<file path="src/rtl/mem_port_arbiter.sv">
// Two-requester memory port arbiter: load/store has priority over instruction fetch,
// a streak limiter guarantees fetch progress, and a watchdog aborts unacknowledged transfers.
module mem_port_arbiter #(
   parameter int LS_STREAK_MAX = 4,
   parameter int TIMEOUT       = 16,
   parameter int CNT_W         = 5
) (
   input  logic        clk,
   input  logic        rst,
   input  logic        if_req,
   input  logic [31:0] if_addr,
   output logic        if_done,
   output logic [31:0] if_rdata,
   input  logic        ls_req,
   input  logic        ls_we,
   input  logic [3:0]  ls_be,
   input  logic [31:0] ls_addr,
   input  logic [31:0] ls_wdata,
   output logic        ls_done,
   output logic [31:0] ls_rdata,
   output logic        mem_req,
   output logic        mem_we,
   output logic [3:0]  mem_be,
   output logic [31:0] mem_addr,
   output logic [31:0] mem_wdata,
   input  logic [31:0] mem_rdata,
   input  logic        mem_ack,
   output logic        addr_sel,
   output logic        err
);
   localparam int SW = $clog2(LS_STREAK_MAX + 1);

   typedef enum logic [1:0] {IDLE, OWN_IF, OWN_LS} state_t;

   state_t          r_state, w_next;
   logic [SW-1:0]   r_streak;
   logic [CNT_W-1:0] r_wdog;
   logic            r_we, r_sel;
   logic [3:0]      r_be;
   logic [31:0]     r_addr, r_wdata;
   logic            w_own, w_expired, w_finish, w_grant_ls, w_grant_if, w_streak_full;

   always_comb begin
      w_next        = r_state;
      w_grant_ls    = 1'b0;
      w_grant_if    = 1'b0;
      w_own         = (r_state != IDLE);
      w_streak_full = (r_streak == SW'(LS_STREAK_MAX));
      w_expired     = (r_wdog == CNT_W'(TIMEOUT - 1));
      w_finish      = w_own && (mem_ack || w_expired);
      case (r_state)
         IDLE: begin
            // Fetch wins only once load/store has used up its streak while fetch waits
            if (ls_req && !(if_req && w_streak_full)) begin
               w_grant_ls = 1'b1;
               w_next     = OWN_LS;
            end else if (if_req) begin
               w_grant_if = 1'b1;
               w_next     = OWN_IF;
            end
         end
         OWN_IF, OWN_LS: if (w_finish) w_next = IDLE;
         default:        w_next = IDLE;
      endcase

      // A reset cycle suppresses completion of the transfer it is aborting
      mem_req  = w_own;
      if_done  = (r_state == OWN_IF) && w_finish && !rst;
      ls_done  = (r_state == OWN_LS) && w_finish && !rst;
      err      = w_own && w_expired && !mem_ack && !rst;
      if_rdata = (if_done && mem_ack) ? mem_rdata : 32'h0;
      ls_rdata = (ls_done && mem_ack) ? mem_rdata : 32'h0;
   end

   always_ff @(posedge clk) begin
      if (rst) begin
         r_state  <= IDLE;
         r_streak <= '0;
         r_wdog   <= '0;
         r_we     <= 1'b0;
         r_be     <= 4'h0;
         r_addr   <= 32'h0;
         r_wdata  <= 32'h0;
         r_sel    <= 1'b0;
      end else begin
         r_state <= w_next;
         if (w_own) r_wdog <= w_finish ? '0 : r_wdog + 1'b1;
         if (w_grant_ls) begin
            r_we    <= ls_we;
            r_be    <= ls_be;
            r_addr  <= ls_addr;
            r_wdata <= ls_wdata;
            r_sel   <= 1'b1;
            if (!if_req)            r_streak <= '0;
            else if (!w_streak_full) r_streak <= r_streak + 1'b1;
         end else if (w_grant_if) begin
            r_we     <= 1'b0;
            r_be     <= 4'hF;
            r_addr   <= if_addr;
            r_wdata  <= 32'h0;
            r_sel    <= 1'b0;
            r_streak <= '0;
         end
      end
   end

   assign mem_we    = r_we;
   assign mem_be    = r_be;
   assign mem_addr  = r_addr;
   assign mem_wdata = r_wdata;
   assign addr_sel  = r_sel;

endmodule
</file>
<file path="config.mk">
export PLATFORM = asap7
export DESIGN_NAME = mem_port_arbiter
export DESIGN_NICKNAME = d
export VERILOG_FILES = /design/src/rtl/mem_port_arbiter.sv
export SDC_FILE = /design/constraint.sdc
export NUM_CORES = 1
export LEC_CHECK = 0
export BUFFER_PORTS_ARGS = -buffer_cell BUFx2_ASAP7_75t_R
export CAP_MARGIN = 15
export CORE_UTILIZATION = 30
export CORNER = TC
export DETAILED_ROUTE_END_ITERATION = 6
export GPL_TIMING_DRIVEN = 0
export PLACE_DENSITY = 0.65
export SLEW_MARGIN = 0
export SYNTH_ARGS = -nofsm -noshare
export SYNTH_HDL_FRONTEND = slang
export SYNTH_SLANG_ARGS = --single-unit
</file>
<file path="constraint.sdc">
# times in ps, capacitances in fF
create_clock -name clk -period 290 [get_ports clk]
set_clock_uncertainty 15 [all_clocks]
set_input_delay 43.5 -clock clk [delete_from_list [all_inputs] [get_ports clk]]
set_output_delay 43.5 -clock clk [all_outputs]
set_load 3 [all_outputs]
</file>
==> metrics.txt, run 1 <==
status=complete, but fails checks; failing checks=negative setup slack; Row Count=50; routed wire length on M3=861 um; hold path depth=4; Placer Congestion=0.623; CP arrival=271 ps; worst-path fanout max=4; Routed WL=1.96 mm; Port Buf Inserts=275; total power=0.934 mW; drc violations=0; sum of buffers and inverters on the critical path=2; CP max stage cell=DFFHQNx1; vias=6193; n_diodes=0; required time worst endpoint=232 ps; WL M2=663 um; vias in the first global route=5743; CTS tree=built; RSZ-0062 raised after global routing=true; synth unique cells=28; register area share after synthesis=40.7%; Syn Std Cell Area=57.3 um2; crit-path cells=AO21x2, OR4x1, OR4x1, INVx1, BUFx3; Pwr Density=9830 mW/mm2; Crit. End Element=output pin; Final setup viols=67; Yosys top cell by area=DFFHQNx1; Slew @ Worst Pin=56.9 ps; Final period util=113%; Mapped Avg Cell Area=0.120 um2; min-delay worst type=in2reg; reg2reg end=mem_addr[25]; Worst VDD drop=2600 uV; First-pass DRT Iterations=4; drt wl/cell=1.93 um; Clock Path Buffers=2; hold endpoint=mem_addr[4]; die width=15.8 um; Synth-to-Final Area Change=65.9%; R2R Setup Slk=6 ps; WL M4=341 um; H-tree levels=3; crit-path leading delay family=simple AND/OR/NAND/NOR gates; Worst slew margin=82.2%; Core ar.=186 um2; hpwl dp=1.37 mm; fin. max-slew vios=0; Fin. Hold Viols=0; post-synthesis register bit count=80; largest net degree at the start of global routing=15; Period minus WS final=329 ps; Max Fclk=3.04 GHz; cts bufs inserted=9; FF-to-FF Start=r_state[0]; CTS root buf=BUFx4; Final ANT Viol Nets=0; layout cell share with drive strength beyond 1=55.9%; Layout Nets=1053; # IOs=276; Initial Util=30.8%; Worst-path clk slew=28 ps; WS Path Type=reg2out; max incr delay on CP=65 ps; yosys warns=1; Post-Syn Instances=477; min-delay src=ls_addr[4]; Syn Nets=615; GRT Util Overall=8.67%; clk sinks=80; Worst-Skew Late Latency=65 ps; Yosys top cell area share=40.7%; GRT Residual Overflow=0; top cells by area, synth=DFFHQNx1 41%, INVx1 11%, AND3x1 11%; global-route wire length before repair=2.75 mm; Vias/cell=6.07; Layout Utilization=51.1%; worst r2r path cells=8; pre-CTS setup slack=-12.2 ps; Leakage=90.8 nW; startpoint types=register; die height=15.8 um; CP dominant cell by count=OR4x1; maxcap violations=0; post-layout worst setup margin=-39.1 ps; drt initial violations=166; DIE AREA=250 um2
worst reg2reg max path, delay by kind of cell (launching register included):
| kind | cells | stage delay, ps |
|---|---|---|
| AOI/OAI and AO/OA | 3 | 75 |
| buffers and inverters | 4 | 100 |
| DFF | 1 | 62 |
| and+or+nand+nor | 1 | 26 |
synthesized netlist by cell type, drive strengths merged:
cell type and number:
BUF 37, NAND3 1, AND2 8, DFFHQN 80, OAI21 33, NAND2 3
OA211 1, AO21 4, OA31 1, INV 146, XNOR2 3, OR3 1
OR2 1, XOR2 1, AO31 1, OAI22 1, NOR2 4, OA21 11
AO221 32, AO32 34, AND3 71, OR4 3
worst max path at each step:
| stage | endpoint | depth (start not counted) | from |
|---|---|---|---|
| floorplan | err | 4 | r_state[1] |
| global placement | ls_rdata[20] | 6 | rst |
| detailed placement | ls_rdata[20] | 6 | rst |
| CTS | err | 5 | r_state[0] |
| global route | err | 5 | r_state[1] |
| finish | err | 5 | r_state[1] |
where the power goes:
group / switching [mW] / internal [mW]
Sequential: 0.0160 / 0.367
Clock: 0.125 / 0.140
Combinational: 0.142 / 0.145
through the flow:
stage                     hold WS, ps  std cells  TNS (ps)  area (um2)
after CTS                       0.258        987     -2390        91.6
after floorplan                  35.2        477         0        57.3
after detailed placement         36.7        852      -419        80.2
final                            2.49       1020     -2009        95.0
after global routing            0.183       1020     -2832        95.0
after global placement           36.1        852      -470        80.2
routing by layer:
layer  track usage (%)  up-vias
M1                   -     2463
M3                15.9      542
M2                17.3     3068
M7                   0        -
M5                3.17        2
M6                   0        0
M4                6.49      118
cells in the final DEF (no fill, tap or decap), types with 3 or more instances in the layout:
| cell | instances |
|---|---|
| INVx5 | 3 |
| BUFx2 | 408 |
| AND2x2 | 7 |
| AO21x1 | 3 |
| BUFx4f | 6 |
| OAI21x1 | 33 |
| DFFHQNx1 | 80 |
| BUFx12f | 3 |
| BUFx3 | 32 |
| BUFx6f | 13 |
| OR4x1 | 3 |
| BUFx4 | 9 |
| NOR2x1 | 3 |
| AO221x1 | 32 |
| AND3x1 | 69 |
| OA21x2 | 11 |
| INVx1 | 144 |
| BUFx10 | 3 |
| AO32x1 | 34 |
| XNOR2x2 | 3 |
what timing repair did:
action / CTS / global route
gates cloned: 0 / 11
endpoints found under the setup margin: 67 / 75
endpoints found under the hold margin: 70 / 25
pin swaps: 3 / 12
setup buffers: 6 / 5
resized for setup: 16 / 44
hold buffers: 113 / 25
registers in the layout, summed over array words and instances (netlist names):
signal     flops
mem_addr      32
mem_we         1
r_streak       3
addr_sel       1
mem_wdata     32
r_state        2
r_wdog         5
mem_be         4
final cells by class:
| class | instances | area, um2 |
|---|---|---|
| Tap cell | 100 | 2.92 |
| Buffer | 36 | 3.94 |
| Timing Repair Buffer | 426 | 32.0 |
| Inverter | 146 | 6.43 |
| Sequential cell | 80 | 23.3 |
| Fill cell | 979 | 90.9 |
| Clock inverter | 3 | 0.306 |
| Clock buffer | 13 | 1.97 |
| Multi-Input combinational cell | 216 | 24.1 |
cell families after synthesis:
kind of cell	share of synthesized area [%]
xor+xnor	1.12
flops	40.7
simple gates	14.7
buf+inv	17.8
compound gates	25.6
(Power assumes the default switching activity.)
==> run 2: changes to the inputs <==
ABC_AREA = 1   (was not set)
PLACE_DENSITY = 0.63   (was 0.65)
==> run 2 against run 1 <==
Effect of this change: the run still ends with negative setup slack unresolved; clock-buffer cell count unchanged; core utilization up 0.81 points; first-iteration DRC count down 67%; clock power about the same; combinational power up 35%; maximum frequency up 1.0%.
==> metrics.txt, run 2 <==
die width=17.4 um (was 15.8 um); layout cell share with drive strength beyond 1=55.2% (was 55.9%); Placer Congestion=0.543 (was 0.623); DIE AREA=302 um2 (was 250 um2); Pwr Density=8520 mW/mm2 (was 9830 mW/mm2); min-delay worst type=in2reg (unchanged); Max Fclk=3.07 GHz (was 3.04 GHz); largest net degree at the start of global routing=15 (unchanged); Leakage=122 nW (was 90.8 nW); CTS root buf=BUFx4 (unchanged); CTS tree=built (unchanged); RSZ-0062 raised after global routing=true (unchanged); Post-synth top cells=113 x INVx1, 80 x DFFHQNx1, 72 x NOR2x1 (was 145 x INVx1, 80 x DFFHQNx1, 71 x AND3x1); Final setup viols=67 (unchanged); hpwl dp=1.53 mm (was 1.37 mm); Period minus WS final=326 ps (was 329 ps); vias=6728 (was 6193); setup tns final=-1977 ps (was -2009 ps); Slew @ Worst Pin=74.3 ps (was 56.9 ps); Mapped Avg Cell Area=0.121 um2 (was 0.120 um2); drt wl/cell=1.83 um (was 1.93 um); post-synthesis register bit count=80 (unchanged); drc violations=0 (unchanged); Worst-Skew Late Latency=65 ps (about the same); Hold Slack=3.53 ps (was 2.49 ps); commonest non-fill, non-tap cell in the layout=BUFx2 (unchanged); Crit. End Element=output pin (unchanged); status=complete, but fails checks (unchanged); post-layout worst setup margin=-35.7 ps (was -39.1 ps); Vias/cell=5.56 (was 6.07); WS Path Type=reg2out (unchanged); CP arrival=267 ps (was 271 ps); Placed Cells=974 (was 852); Worst VDD drop=2840 uV (was 2600 uV); required time worst endpoint=232 ps (about the same); Row Count=56 (was 50); worst-path fanout max=7 (was 4); failing checks=negative setup slack (unchanged); clk sinks=80 (unchanged); Final period util=112% (was 113%); Routed WL=2.21 mm (was 1.96 mm); die height=17.4 um (was 15.8 um); most frequent cells in the layout=402 x BUFx2, 111 x INVx1, 80 x DFFHQNx1 (was 408 x BUFx2, 144 x INVx1, 80 x DFFHQNx1); GRT Util Overall=8.55% (was 8.67%); n_diodes=0 (unchanged); synth unique cells=25 (was 28); total power=1.03 mW (was 0.934 mW); Yosys top cell by area=DFFHQNx1 (unchanged); startpoint types=register (unchanged); Yosys top cell area share=32.9% (was 40.7%); Worst-path clk slew=28 ps (about the same); Most used DFF post-synth=DFFHQNx1 (unchanged); fin. max-slew vios=0 (unchanged); drt initial violations=55 (was 166); yosys warns=1 (unchanged); Layout Nets=1230 (was 1053); top cells by area, synth=DFFHQNx1 33%, AOI21x1 12%, OAI21x1 11% (was DFFHQNx1 41%, INVx1 11%, AND3x1 11%); # IOs=276 (unchanged); Synth-to-Final Area Change=69.9% (was 65.9%); Syn Nets=726 (was 615); Worst slew margin=76.8% (was 82.2%); post-route insts no fill=1209 (was 1020); Post-Syn Instances=588 (was 477); Fill cells=1094 (was 979); Core ar.=232 um2 (was 186 um2); vias in the first global route=6862 (was 5743); Port Buf Inserts=274 (was 275); First-pass DRT Iterations=4 (unchanged); GRT Residual Overflow=0 (unchanged); register area share after synthesis=32.9% (was 40.7%); cts bufs inserted=9 (unchanged); pre-CTS setup slack=-14.8 ps (was -12.2 ps); Syn Std Cell Area=70.9 um2 (was 57.3 um2); Initial Util=30.6% (was 30.8%); Fin. Hold Viols=0 (unchanged); maxcap violations=0 (unchanged); FFs w/ async S/R, synth=0% (unchanged); H-tree levels=3 (unchanged); Final ANT Viol Nets=0 (unchanged); global-route wire length before repair=3.34 mm (was 2.75 mm); count leader, synth=INVx1 (unchanged); Clock Path Buffers=2 (unchanged)
-- run 2: cell types whose count changed in the layout (fill, tap and decap cells not counted), sizes merged, moves of 35 or more --
cell / change
NAND2: +69
AOI21: +71
NOR2: +69
AND3: -70
NAND3: +35
BUF: +72
-- run 2: critical path, cell delays in order (launching register included) --
cell and delay [ps]:
DFFHQNx1 61, INVx2 13, AND3x4 31, NAND2x2 26, BUFx6f 32, NOR2x1 13
BUFx3 23
-- run 2: stage by stage --
step / area, um2 / utilization, %
3_3_place_gp: 94.1 / 40.6
5_1_grt: 120 / 51.9
6_report: 120 / 51.9
3_5_place_dp: 94.1 / 40.6
4_1_cts: 114 / 49.3
2_1_floorplan: 70.9 / -
-- run 2: layer usage --
layer | track usage, % | vias up | wire (um)
M7 | 0 | - | 0
M2 | 17.8 | 3387 | 799
M5 | 2.58 | 0 | 96
M3 | 16.6 | 403 | 1030
M1 | - | 2821 | -
M4 | 4.96 | 117 | 282
M6 | 0 | 0 | 0
-- run 2: report_power, final --
| part | switching, mW | internal [mW] |
|---|---|---|
| Combinational | 0.211 | 0.174 |
| Clock | 0.128 | 0.140 |
| Sequential | 0.00835 | 0.364 |
| Total | 0.347 | 0.678 |
-- run 2: path summary, 6_finish.rpt --
check / from / endpoint / slack [ps] / cells past startpoint
setup / recovery: r_state[1] / ls_rdata[22] / -36 / 6
hold / removal: ls_wdata[13] / mem_wdata[13] / 4 / 4
setup reg to reg: r_state[0] / mem_addr[26] / 3 / 9
hold reg to reg: r_streak[0] / r_streak[0] / 45 / 1
-- run 2: layout make-up --
class                   instances  area (um2)  area share, %
repair buffers                493        40.5           33.7
inverters                     115        5.10           4.24
flip-flops and latches         80        23.3           19.4
well taps                     112        3.27           2.71
plain buffers                  41        5.25           4.36
clock inverters                 3       0.510          0.424
clock buffers                  13        1.98           1.65
multi-input cells             352        40.4           33.6
-- run 2: logic make-up (layout without fill, tap and decap cells) --
kind of cell	Yosys count	after routing	synth area share, %
simple gates	197	197	28.9
buf+inv	156	665	12.9
compound gates	153	153	24.9
flops	80	80	32.9
xor+xnor	2	2	0.453
-- run 2: what timing repair did --
item	in CTS	in global routing
hold buffers	180	7
setup buffers	13	8
cloned	6	5
setup endpoints to repair	67	135
pin swaps	6	4
resized for setup	119	88
hold endpoints to repair	74	7
